### config.mk
export PLATFORM = ihp-sg13g2
export DESIGN_NAME = pll_reset_sequencer
export DESIGN_NICKNAME = d
export VERILOG_FILES = /design/src/rtl/pll_reset_sequencer.sv
export SDC_FILE = /design/constraint.sdc
export NUM_CORES = 1
export LEC_CHECK = 0
export BUFFER_PORTS_ARGS = -buffer_cell sg13g2_buf_2
export CORE_MARGIN = 30
export CORE_UTILIZATION = 65
export CTS_CLUSTER_SIZE = 7
export DETAILED_ROUTE_END_ITERATION = 16
export PLACE_DENSITY = 0.92
export SLEW_MARGIN = 20
export SYNTH_ARGS = -nofsm -noshare
export SYNTH_HDL_FRONTEND = slang
export SYNTH_SLANG_ARGS = --single-unit
### constraint.sdc
create_clock -name i_sys_clk -period 2.5 [get_ports i_sys_clk]
set_clock_uncertainty 0.1 [all_clocks]
set_input_delay 0.125 -clock i_sys_clk [delete_from_list [all_inputs] [get_ports i_sys_clk]]
set_output_delay 0.125 -clock i_sys_clk [all_outputs]
set_load 0.1 [all_outputs]
### src/rtl/pll_reset_sequencer.sv
// Staged reset release after PLL lock: core first, then peripherals after a delay.
// Re-asserts all resets on filtered loss of lock or on a soft-reset request.
module pll_reset_sequencer #(
    parameter int LOCK_STABLE_CYCLES = 1024,
    parameter int PERIPH_DELAY       = 256,
    parameter int LOSS_FILTER        = 4,
    parameter int TIMEOUT_CYCLES     = 1048576
) (
    input  logic       i_sys_clk,
    input  logic       i_reset,
    input  logic       i_pll_lock,
    input  logic       i_soft_rst,
    output logic       o_rst_core,
    output logic       o_rst_periph,
    output logic       o_ready,
    output logic       o_lock_timeout,
    output logic [7:0] o_lock_loss_count,
    output logic [1:0] o_state
);

    localparam int STABLE_W = $clog2(LOCK_STABLE_CYCLES) + 1;
    localparam int DLY_W    = $clog2(PERIPH_DELAY) + 1;
    localparam int LOSS_W   = $clog2(LOSS_FILTER) + 1;
    localparam int TMO_W    = $clog2(TIMEOUT_CYCLES) + 1;

    localparam logic [STABLE_W-1:0] STABLE_LAST = STABLE_W'(LOCK_STABLE_CYCLES - 1);
    localparam logic [DLY_W-1:0]    DLY_LAST    = DLY_W'(PERIPH_DELAY - 1);
    localparam logic [LOSS_W-1:0]   LOSS_LAST   = LOSS_W'(LOSS_FILTER - 1);
    localparam logic [TMO_W-1:0]    TMO_LAST    = TMO_W'(TIMEOUT_CYCLES - 1);
    localparam logic [TMO_W-1:0]    TMO_MAX     = TMO_W'(TIMEOUT_CYCLES);

    typedef enum logic [1:0] {
        WAIT_LOCK = 2'd0,
        CORE_REL  = 2'd1,
        RUN       = 2'd2
    } state_t;

    state_t              r_state;
    logic                r_sync1;
    logic                r_sync2;
    logic [STABLE_W-1:0] r_stable_cnt;
    logic [DLY_W-1:0]    r_dly_cnt;
    logic [LOSS_W-1:0]   r_loss_cnt;
    logic [TMO_W-1:0]    r_tmo_cnt;

    logic w_lock_s;
    logic w_loss_hit;
    logic w_restart;

    assign w_lock_s   = r_sync2;
    assign w_loss_hit = !w_lock_s && (r_loss_cnt == LOSS_LAST);
    // Soft reset and lock loss both restart the sequence; only loss is counted.
    assign w_restart  = (r_state != WAIT_LOCK) && (i_soft_rst || w_loss_hit);
    assign o_state    = r_state;

    always_ff @(posedge i_sys_clk or posedge i_reset) begin
        if (i_reset) begin
            r_state           <= WAIT_LOCK;
            r_sync1           <= 1'b0;
            r_sync2           <= 1'b0;
            r_stable_cnt      <= '0;
            r_dly_cnt         <= '0;
            r_loss_cnt        <= '0;
            r_tmo_cnt         <= '0;
            o_rst_core        <= 1'b1;
            o_rst_periph      <= 1'b1;
            o_ready           <= 1'b0;
            o_lock_timeout    <= 1'b0;
            o_lock_loss_count <= 8'd0;
        end else begin
            r_sync1 <= i_pll_lock;
            r_sync2 <= r_sync1;
            if (w_restart) begin
                r_state      <= WAIT_LOCK;
                r_stable_cnt <= '0;
                r_dly_cnt    <= '0;
                r_loss_cnt   <= '0;
                r_tmo_cnt    <= '0;
                o_rst_core   <= 1'b1;
                o_rst_periph <= 1'b1;
                o_ready      <= 1'b0;
                if (!i_soft_rst && (o_lock_loss_count != 8'hFF)) begin
                    o_lock_loss_count <= o_lock_loss_count + 8'd1;
                end
            end else begin
                case (r_state)
                    WAIT_LOCK: begin
                        if (r_tmo_cnt != TMO_MAX) begin
                            r_tmo_cnt <= r_tmo_cnt + TMO_W'(1);
                            if (r_tmo_cnt == TMO_LAST) begin
                                o_lock_timeout <= 1'b1;
                            end
                        end
                        if (i_soft_rst || !w_lock_s) begin
                            r_stable_cnt <= '0;
                        end else if (r_stable_cnt == STABLE_LAST) begin
                            r_stable_cnt <= '0;
                            r_tmo_cnt    <= '0;
                            r_state      <= CORE_REL;
                            o_rst_core   <= 1'b0;
                        end else begin
                            r_stable_cnt <= r_stable_cnt + STABLE_W'(1);
                        end
                    end
                    CORE_REL: begin
                        r_loss_cnt <= w_lock_s ? '0 : r_loss_cnt + LOSS_W'(1);
                        if (r_dly_cnt == DLY_LAST) begin
                            r_dly_cnt    <= '0;
                            r_state      <= RUN;
                            o_rst_periph <= 1'b0;
                            o_ready      <= 1'b1;
                        end else begin
                            r_dly_cnt <= r_dly_cnt + DLY_W'(1);
                        end
                    end
                    RUN: begin
                        r_loss_cnt <= w_lock_s ? '0 : r_loss_cnt + LOSS_W'(1);
                    end
                    default: begin
                        r_state      <= WAIT_LOCK;
                        o_rst_core   <= 1'b1;
                        o_rst_periph <= 1'b1;
                        o_ready      <= 1'b0;
                    end
                endcase
            end
        end
    end

endmodule

# Word level (Yosys, flattened, before mapping)
# Cells that the tools add are included.
# classes
add_sub_neg,5
mul,0
div,0
magnitude_cmp,0
eq_ne,14
shifts,0
mux,30
bitwise_logic,1
reduce_logical,19
# ops
op,count
$mux W21,5
$mux W11,4
$mux W9,3
$add A21 B1 Y21 const B,1
$eq A21 B20 Y1 const B,1
$ne A21 B21 Y1 const B,1
$add A11 B1 Y11 const B,1
$eq A11 B10 Y1 const B,1
$add A9 B1 Y9 const B,1
$eq A9 B8 Y1 const B,1
$mux W3,3
$ne A3 B3 Y1 const B,3
$add A8 B1 Y8 const B,1
$mux W2,4
$ne A8 B8 Y1 const B,1
$reduce_and A4 Y1,2
$reduce_bool A2 Y1,4
$mux W1,7
$pmux W1 S2,3
$pmux W2 S3,1
$ne A2 B1 Y1 const B,2
$reduce_and A2 Y1,2
$reduce_or A2 Y1,2
$add A3 B1 Y3 const B,1
10 further kinds,14
# word_totals
reg_bits,60
latchBits,0
ramBits,0
rom_bits,0
in_bits,4
out_inout_bits,14
word_cells,81
memories,0

# Logic depth before layout (Yosys ltp)
# Gate-level depths: netlist (run 1).
# logic_depth
depth_word,6
ltp_mapped,8
ltp_nobuf,5

# Worst setup path before layout (run 1)
# No wires, ideal clock.
# synth_timing
path_type,reg2reg
startpoint,"reg r_state[1], in the netlist o_state[1]"
endpoint,reg r_tmo_cnt[9]
setup_time_ps,122
t_arrival_ps,1415
required_ps,2278
path_slack_ps,863
stages_incl_launch_ff,9
n_path_buf,3
period_less_slack_ps,1637
cell_sequence,dfrbpq_1 > buf_2 > inv_1 > a221oi_1 > buf_1 > buf_1 > nor2b_1 > o21ai_1 > nor2b_1
# synth_between
elab_chain_cells,3
elab_cells_between_ends,5
cone_classes,1 x mux; 4 x reduce/logical
# synth_rtl
element,line_no,rtl
start: declaration,38,state_t r_state;
start signal: assignment,58,r_state <= WAIT_LOCK;
start signal: assignment,74,r_state <= WAIT_LOCK;
start signal: assignment,99,r_state <= CORE_REL;
$reduce_bool A2 Y1,53,assign w_restart = (r_state != WAIT_LOCK) && (i_soft_rst || w_loss_hit);
$logic_and A1 B1 Y1,53,
$mux W21 or $reduce_bool A2 Y1 (tied branches),n/a,
end signal: assignment,89,r_tmo_cnt <= r_tmo_cnt + TMO_W'(1);
end: declaration,44,logic [TMO_W-1:0] r_tmo_cnt;
# Parallel ways exist; a longest one is shown, timed or not.
# A chain may end at the register's enable or synchronous reset.

# Worst setup path after layout (run 1)
# layout_timing
startpoint,reg r_stable_cnt[0]
endpoint,reg r_tmo_cnt[1]
# layout_between
elab_chain_cells,5
# layout_rtl
element,line_no,rtl
start: declaration,41,logic [STABLE_W-1:0] r_stable_cnt;
start signal: assignment,102,r_stable_cnt <= r_stable_cnt + STABLE_W'(1);
$eq A11 B10 Y1,96,end else if (r_stable_cnt == STABLE_LAST) begin
$mux W21,96,
$mux W21,94,if (i_soft_rst || !w_lock_s) begin
$mux W21,86,case (r_state)
$mux W21,73,if (w_restart) begin
# No other way between the ends. The select of a mux whose other input is x is not followed.

==> results.py, run 1 <==
metrics = {
    "synthesis": {
        "ys_ff_latch": 60,
        "ys_warn_count": 1,
        "ys_seq_area_share_pct": 50.8,
        "synthCells": 368,
        "syn_area_per_cell_um2": 15.7,
        "yosysUniqueCellTypes": 30,
        "synth_area_mm2": 0.00579,
        "synth_nets": 372,
    },
    "setup_path": {
        "cp_slowest_cell": "dfrbpq_1",
        "crit_type": "reg2reg",
        "critical_path.max_stage_delay_ps": 250,
        "cp.required_ps": 2600,
        "cp_max_fo": 8,
        "critical-path-top-delay-family": "buffers and inverters",
        "crit_arrival_ps": 1880,
        "timing.critical_path.buf_inv": 3,
        "cp-end-kind": "flop",
        "crit_chain": "nand3_1 -> nor4_2 -> buf_1 -> a21oi_2 -> buf_1 -> buf_1 -> a21oi_1 -> o21ai_1",
        "start_kind": "flop",
        "crit_top_cell": "buf_1",
    },
    "placed_design": {
        "port_buffers": 17,
        "gp_congestion": 0.487,
        "post_dp_cell_area_mm2": 0.00601,
        "hpwl_um": 7170,
        "dp_slack_ps": 794,
        "place_inst": 398,
    },
    "global_routing": {
        "grt_pass1_wl_um": 16500,
        "grt_start_max_net_pins": 17,
        "antenna_found_initial": 0,
        "grt_overflow": 0,
        "grt_pass1_vias": 2768,
        "grt_usage_pct": 5.89,
    },
    "timing": {
        "min_period_ps": 1780,
        "drv_fanout": 1,
        "finalSetupTns_ps": 0,
        "setup_violations": 0,
        "hold_viol": 0,
        "max-slew-margin-rel_pct": 83.7,
        "clock.fmax_mhz": 562,
        "drv_slew": 0,
        "finalCritPeriodShare_pct": 71.2,
        "layout_setup_ws_ps": 720,
        "rsz0062_at_grt": "no",
        "worst_pin_slew_ps": 408,
    },
    "route": {
        "remaining_drc_errors": 0,
        "via_per_inst": 6.96,
        "vias": 2931,
        "drt_first_pass_iters": 5,
        "ant_nets": 0,
        "dr.first_iter.drc_count": 262,
        "drt-total-wl_um": 10000,
        "wl_per_cell_um": 23.8,
    },
    "layout": {
        "layout.nets": 423,
        "drive_gt1_share_pct": 9.26,
        "area_delta_synth_final_pct": 11.7,
        "diodes": 0,
        "stdcell_count": 421,
        "stdcell_area_mm2": 0.00646,
    },
    "pwr": {
        "powerDensity_mw_per_mm2": 464,
        "swShare_pct": 27.7,
        "clockPowerShare_pct": 25.4,
        "p_int_mw": 2.17,
        "p_switching_uw": 831,
        "vdd_drop_max_uv": 8470,
        "leakagePower_nw": 173,
        "comb_power_share_pct": 20.7,
        "seq_power_share_pct": 53.9,
    },
    "cts": {
        "path_clk_slew_ps": 30,
        "cts_resized": 0,
        "insertion_delay_ps": 330,
        "cts_tree": "done",
        "clock_path_buffers": 2,
        "numCtsBuffers": 17,
        "htreeDepth": 4,
        "clock-sinks": 60,
        "clockRootBuffer": "buf_4",
    },
    "job": {
        "drv_cap": 0,
    },
    "floorplanning": {
        "rows": 24,
        "die_area_mm2": 0.0238,
        "die_h_um": 154,
        "ios": 18,
        "die_w_um": 154,
        "start_util_pct": 67.8,
        "core_area_mm2": 0.00853,
        "tap-cell-count": 0,
    },
    "status": {
        "violations": "fanout limit",
        "run_status": "finished, violations left",
    },
    "worst_hold_path": {
        "min-delay-path-class": "in2async",
    },
}
==> through the flow <==
step | util [%] | hold slack (ps) | total power, mW
after CTS | 75.7 | 25.0 | 3.00
after floorplan | - | 57.2 | 2.09
after detailed placement | 70.5 | 86.7 | 2.23
final | 75.7 | 36.5 | 3.00
after global placement | 70.5 | 85.8 | 2.20
after global routing | 75.7 | 29.9 | 3.11
==> per-layer routing <==
layer | routed length [µm] | global-route usage (%) | vias to the layer above | share of wire, %
Metal2 | 5240 | 15.1 | 1335 | 52
Metal5 | 5 | 0 | - | 0.050
Metal1 | - | - | 1465 | -
Metal3 | 4270 | 9.10 | 129 | 43
Metal4 | 526 | 0.0570 | 2 | 5.2
==> cells in the final DEF, fill, tap and decap left out, drive strengths merged <==
master       count
a21o             9
a21oi           23
a221oi           5
a22oi           10
and2             5
and3             1
and4             2
buf             61
dfrbpq          60
dlygate4sd3      2
inv             29
mux2             3
nand2           32
nand2b           6
nand3           36
nand3b           1
nand4           14
nor2            26
nor2b            7
nor3            14
nor4            10
o21ai           53
or2              3
xnor2            6
xor2             3
==> final cells by class <==
| type | instances | area, µm² |
|---|---|---|
| flip-flops and latches | 60 | 2940 |
| fillers | 347 | 2070 |
| clock buffers | 17 | 392 |
| inverters | 25 | 136 |
| repair buffers | 46 | 383 |
| multi-input cells | 269 | 2590 |
| clock inverters | 4 | 21.8 |
==> worst paths after layout <==
check | cells past startpoint | start | end | slack [ps]
max | 8 | r_stable_cnt[0] | r_tmo_cnt[1] | 720
min | 2 | i_reset | r_sync1 | 40
max reg2reg | 8 | r_stable_cnt[0] | r_tmo_cnt[1] | 720
min reg2reg | 0 | r_sync1 | r_sync2 | 90
max in group asynchronous | 4 | i_reset | r_dly_cnt[1] | 1720
min in group i_sys_clk | 0 | r_sync1 | r_sync2 | 90
==> cell usage after synthesis (all sizes together) <==
master | number | share of area (%)
nor3 | 14 | 2.3
nand4 | 14 | 2.6
xor2 | 3 | 0.75
buf | 14 | 2.1
inv | 25 | 2.4
and2 | 5 | 0.78
nand2 | 32 | 4.1
a21o | 9 | 2.0
and4 | 2 | 0.50
and3 | 1 | 0.22
mux2 | 3 | 0.94
nand3b | 1 | 0.22
nor2b | 7 | 1.1
nor4 | 10 | 2.3
nand2b | 6 | 0.94
or2 | 3 | 0.47
dfrbpq | 60 | 51
a22oi | 10 | 1.9
nand3 | 36 | 5.6
o21ai | 53 | 8.3
xnor2 | 6 | 1.5
a21oi | 23 | 3.7
nor2 | 26 | 3.3
a221oi | 5 | 1.3
==> flip-flops by register name, summed over array words and instances (netlist names) <==
| signal | flops |
|---|---|
| o_state | 2 |
| r_tmo_cnt | 21 |
| r_sync2 | 1 |
| r_loss_cnt | 3 |
| o_ready | 1 |
| o_lock_loss_count | 8 |
| o_rst_core | 1 |
| o_rst_periph | 1 |
| o_lock_timeout | 1 |
| r_sync1 | 1 |
| r_dly_cnt | 9 |
| r_stable_cnt | 11 |
==> power by group through the flow <==
stage	sequential [mW]	clock (mW)	combinational (mW)
floorplan	1.75	0	0.340
global placement	1.61	0	0.586
detailed placement	1.62	0	0.609
CTS	1.61	0.768	0.617
global route	1.63	0.808	0.672
finish	1.62	0.762	0.621
==> cells by family after synthesis <==
logic type | after synthesis | share of synthesized area, %
simple gates | 157 | 24.4
xor+xnor | 9 | 2.26
buf+inv | 39 | 4.45
mux | 3 | 0.941
flops | 60 | 50.8
compound gates | 100 | 17.1
==> repair_timing <==
action | in CTS | in global routing
setup endpoints to repair | 0 | 0
hold endpoints to repair | 3 | 0
setup buffers | 0 | 0
hold buffers | 2 | 0
No activity file was read; power rests on OpenSTA's default activity.
==> run 2, diff against run 1 <==
CORE_UTILIZATION = 60   (was 65)
PLACE_DENSITY = 0.86   (was 0.92)
clock period = 1.75 ns   (was 2.5 ns; I/O delays follow)
==> results.py, run 2 (same netlist as run 1, synthesis figures left out) <==
metrics = {
    "global_routing": {
        "grt_overflow": 0,
        "grt_pass1_vias": 2749,
        "grt_usage_pct": 5.70,
        "grt_pass1_wl_um": 16400,
        "antenna_found_initial": 0,
        "grt_start_max_net_pins": 17,
    },
    "floorplanning": {
        "core_area_mm2": 0.00925,
        "die_h_um": 158,
        "die_w_um": 158,
        "tap-cell-count": 0,
        "ios": 18,
        "rows": 25,
        "die_area_mm2": 0.0250,
        "start_util_pct": 62.5,
    },
    "placed_design": {
        "hpwl_um": 7350,
        "place_inst": 405,
        "port_buffers": 17,
        "gp_congestion": 0.494,
    },
    "cts": {
        "clockRootBuffer": "buf_4",
        "cts_resized": 0,
        "path_clk_slew_ps": 30,
        "clock-sinks": 60,
        "insertion_delay_ps": 330,
        "htreeDepth": 4,
        "cts_tree": "done",
        "clock_path_buffers": 2,
        "numCtsBuffers": 17,
    },
    "route": {
        "ant_nets": 0,
        "wl_per_cell_um": 23.4,
        "route.metal4.wl_um": 318,
        "drt_first_pass_iters": 4,
        "remaining_drc_errors": 0,
        "drt-total-wl_um": 10000,
        "via_per_inst": 6.57,
        "vias": 2810,
        "route.metal3.wl_um": 4270,
        "wl_metal2_um": 5430,
        "dr.first_iter.drc_count": 247,
    },
    "timing": {
        "min_period_ps": 1590,
        "finalSetupTns_ps": 0,
        "setup_violations": 0,
        "clock.fmax_mhz": 628,
        "hold_viol": 0,
        "rsz0062_at_grt": "no",
        "drv_slew": 0,
        "finalCritPeriodShare_pct": 91.0,
        "max-slew-margin-rel_pct": 84.9,
        "worst_pin_slew_ps": 377,
        "drv_fanout": 1,
    },
    "setup_path": {
        "critical-path-top-delay-family": "simple AND/OR/NAND/NOR gates",
        "path_depth": 7,
        "cp_slowest_cell": "nor4_2",
        "crit_top_cell": "buf_1",
        "cp-startpoint": "r_stable_cnt[0]",
        "timing.critical_path.buf_inv": 3,
        "cp-end-kind": "flop",
        "r2r_start": "r_stable_cnt[0]",
        "r2r_slack_ps": 160,
        "start_kind": "flop",
        "cp_max_fo": 7,
        "rr_worst_depth": 7,
        "critical_path.max_stage_delay_ps": 320,
        "crit_type": "reg2reg",
        "crit_end": "r_tmo_cnt[2]",
        "crit_chain": "nand3_1 -> nor4_2 -> a21oi_2 -> buf_1 -> buf_1 -> a22oi_1 -> inv_1",
        "rr_endpoint": "r_tmo_cnt[2]",
        "cp.required_ps": 1860,
        "crit_arrival_ps": 1710,
    },
    "layout": {
        "biggestRegsByFlops": "r_tmo_cnt x21, r_stable_cnt x11, r_dly_cnt x9",
        "top_register": "r_tmo_cnt",
        "layout_commonest_cell": "dfrbpq_1",
        "most-common-layout-cells": "dfrbpq_1, o21ai_1, nand3_1, buf_1, nand2_1",
        "drive_gt1_share_pct": 9.35,
        "layout.nets": 430,
        "diodes": 0,
        "area_delta_synth_final_pct": 12.6,
        "stdcell_count": 428,
        "largest_reg_flops": 21,
    },
    "status": {
        "run_status": "finished, violations left",
        "violations": "fanout limit",
    },
    "pwr": {
        "leakagePower_nw": 207,
        "powerDensity_mw_per_mm2": 656,
        "vdd_drop_max_uv": 5430,
    },
    "job": {
        "drv_cap": 0,
    },
    "worst_hold_path": {
        "min-delay-path-class": "in2async",
    },
}
==> run 2: worst min-delay path by stage <==
stage / to / slack, ps
finish: o_lock_loss_count[6] / 10
global route: r_sync1 / 20
CTS: r_sync1 / 10
detailed placement: r_sync1 / 80
global placement: r_sync1 / 80
floorplan: r_sync1 / 20
==> run 2: cell type report <==
type,count,area (µm²)
inverters,25,136
clock inverters,4,21.8
flip-flops and latches,60,2940
repair buffers,53,435
fillers,441,2740
multi-input cells,269,2590
clock buffers,17,392
==> run 2: per-layer routing <==
layer / part of all wire, % / global-route usage [%]
Metal5: 0 / 0
Metal4: 3.2 / 0
Metal3: 43 / 8.80
Metal2: 54 / 14.7
==> run 2: worst register-to-register path, delay by kind of cell, from the launching register on <==
family	cells	stage delay (ps)
AND/OR/NAND/NOR	2	520
flip-flops	1	250
buffers and inverters	3	320
AO/OA/AOI/OAI	2	300
==> run 2: per-stage QoR <==
| step | power (mW) | instance area (µm²) | setup WS, ps | hold slack, ps | utilization [%] |
|---|---|---|---|---|---|
| global route | 4.44 | 6510 | 22.5 | 19.3 | 70.4 |
| detailed placement | 3.20 | 6070 | 172 | 78.8 | 65.6 |
| global placement | 3.16 | 6070 | 242 | 79.2 | 65.6 |
| CTS | 4.28 | 6510 | 153 | 12.2 | 70.4 |
| floorplan | 2.99 | 5790 | 113 | 19.7 | - |
| finish | 4.27 | 6510 | 158 | 12.3 | 70.4 |
==> run 2: where the power goes <==
part	internal, mW	switching (mW)	total [mW]
combinational	0.269	0.620	0.888
clock	0.694	0.387	1.08
sequential	2.14	0.161	2.30
==> run 2: what timing repair did <==
action,CTS,global route
hold buffers,2,0
setup buffers,0,0
hold endpoints to repair,6,0
endpoints found under the setup margin,0,0
==> run 3, diff against run 2 <==
CORE_UTILIZATION = 65   (was 60)
PLACE_DENSITY = 0.92   (was 0.86)
clock period = 1.9 ns   (was 1.75 ns; I/O delays follow)
==> results.py, run 3 (same netlist as run 1, synthesis figures left out) <==
metrics = {
    "status": {
        "run_status": "finished, violations left",
        "violations": "fanout limit",
    },
    "layout": {
        "most-common-layout-cells": "dfrbpq_1, o21ai_1, nand3_1, nand2_1, inv_1",
        "top_register": "r_tmo_cnt",
        "diodes": 0,
        "biggestRegsByFlops": "r_tmo_cnt x21, r_stable_cnt x11, r_dly_cnt x9",
        "stdcell_area_mm2": 0.00653,
        "area_delta_synth_final_pct": 12.8,
        "fillers": 345,
        "layout_commonest_cell": "dfrbpq_1",
        "final_util_pct": 76.5,
        "largest_reg_flops": 21,
        "layout.nets": 428,
        "drive_gt1_share_pct": 9.86,
    },
    "setup_path": {
        "cp-startpoint": "r_tmo_cnt[2]",
        "cp_max_fo": 7,
        "cp-end-kind": "flop",
        "r2r_start": "r_tmo_cnt[2]",
        "cp.required_ps": 2010,
        "crit_arrival_ps": 1770,
        "crit_type": "reg2reg",
        "rr_endpoint": "r_tmo_cnt[15]",
        "start_kind": "flop",
        "rr_worst_depth": 5,
        "r2r_slack_ps": 240,
        "crit_end": "r_tmo_cnt[15]",
    },
    "route": {
        "wl_per_cell_um": 24.3,
        "vias": 3036,
        "remaining_drc_errors": 0,
        "dr.first_iter.drc_count": 260,
        "drt-total-wl_um": 10400,
        "drt_first_pass_iters": 5,
        "via_per_inst": 7.13,
        "ant_nets": 0,
    },
    "pwr": {
        "vdd_drop_max_uv": 6260,
        "seq_power_share_pct": 53.5,
        "swShare_pct": 27.5,
        "clockPowerShare_pct": 25.2,
        "powerDensity_mw_per_mm2": 607,
        "p_switching_mw": 1.09,
        "p_int_mw": 2.87,
        "comb_power_share_pct": 21.3,
        "leakagePower_nw": 170,
        "total_power_mw": 3.96,
    },
    "timing": {
        "drv_slew": 0,
        "min_period_ps": 1660,
        "holdWs_ps": 97.2,
        "hold_viol": 0,
        "setup_violations": 0,
        "worst_pin_slew_ps": 472,
        "clock.fmax_mhz": 602,
        "finalSetupTns_ps": 0,
        "finalCritPeriodShare_pct": 87.5,
        "drv_fanout": 1,
        "max-slew-margin-rel_pct": 81.2,
        "rsz0062_at_grt": "no",
    },
    "floorplanning": {
        "core_area_mm2": 0.00853,
        "tap-cell-count": 0,
        "die_h_um": 154,
        "start_util_pct": 67.8,
        "die_area_mm2": 0.0238,
        "rows": 24,
        "die_w_um": 154,
        "ios": 18,
    },
    "job": {
        "drv_cap": 0,
    },
    "cts": {
        "numCtsBuffers": 17,
        "cts_resized": 0,
        "clockRootBuffer": "buf_4",
        "cts_tree": "done",
        "htreeDepth": 4,
        "path_clk_slew_ps": 30,
        "clock_path_buffers": 2,
        "insertion_delay_ps": 330,
        "clock-sinks": 60,
    },
    "placed_design": {
        "gp_congestion": 0.487,
        "port_buffers": 17,
        "post_dp_cell_area_mm2": 0.00606,
        "hpwl_um": 7310,
    },
    "global_routing": {
        "grt_pass1_vias": 2802,
        "grt_overflow": 0,
        "grt_usage_pct": 5.98,
        "grt_pass1_wl_um": 16600,
        "grt_start_max_net_pins": 17,
        "antenna_found_initial": 0,
    },
    "worst_hold_path": {
        "min-delay-path-class": "reg2reg",
    },
}
==> run 3: cell count changes in the layout (fill, tap and decap cells not counted) <==
cell,change
buf_8,+1
dlygate4sd3_1,+1
buf_1,-5
buf_2,+1
==> run 3: worst max-delay path: stages, from the launching register on <==
cell,delay [ps]
dfrbpq_1,240
nand4_1,340
nor4_2,380
nand3_1,220
a21o_1,160
a21o_1,110
==> run 3: power by group through the flow <==
| stage | clock, mW | sequential [mW] | combinational (mW) |
|---|---|---|---|
| after detailed placement | 0 | 2.13 | 0.821 |
| final | 0.996 | 2.12 | 0.843 |
| after global routing | 1.06 | 2.14 | 0.913 |
| after CTS | 1.01 | 2.12 | 0.841 |
| after global placement | 0 | 2.12 | 0.802 |
| after floorplan | 0 | 2.30 | 0.448 |
==> run 3: metrics by stage <==
| step | cells | worst slack [ps] |
|---|---|---|
| floorplan | 368 | 263 |
| global placement | 402 | 442 |
| detailed placement | 402 | 352 |
| CTS | 426 | 291 |
| global route | 426 | 164 |
| finish | 426 | 238 |
==> run 3: worst min-delay path by stage <==
stage	from	end	slack, ps	cells after the start
floorplan	i_pll_lock	r_sync1	30	0
global placement	r_sync1	r_sync2	80	0
detailed placement	r_sync1	r_sync2	80	0
CTS	r_sync1	r_sync2	100	0
global route	r_sync1	r_sync2	100	0
finish	r_sync1	r_sync2	100	0
==> run 3: area by class of cell <==
cell class | instances | area, µm² | share of cell area (%)
Inverter | 25 | 136 | 2.09
Sequential cell | 60 | 2940 | 45.0
Clock inverter | 4 | 21.8 | 0.334
Multi-Input combinational cell | 269 | 2590 | 39.7
Clock buffer | 17 | 392 | 6.00
Timing Repair Buffer | 51 | 448 | 6.87
==> run 3: routing by layer <==
metal   wire length [µm]  GRT usage (%)  vias to the layer above
Metal1                 -              -                     1473
Metal2              5180           15.2                     1390
Metal3              4390           9.28                      166
Metal4               747          0.114                        7
Metal5                26              0                        -
==> run 3: repair_timing <==
action                                 CTS  global route
endpoints found under the hold margin    8             0
hold buffers                             3             0
setup buffers                            0             0
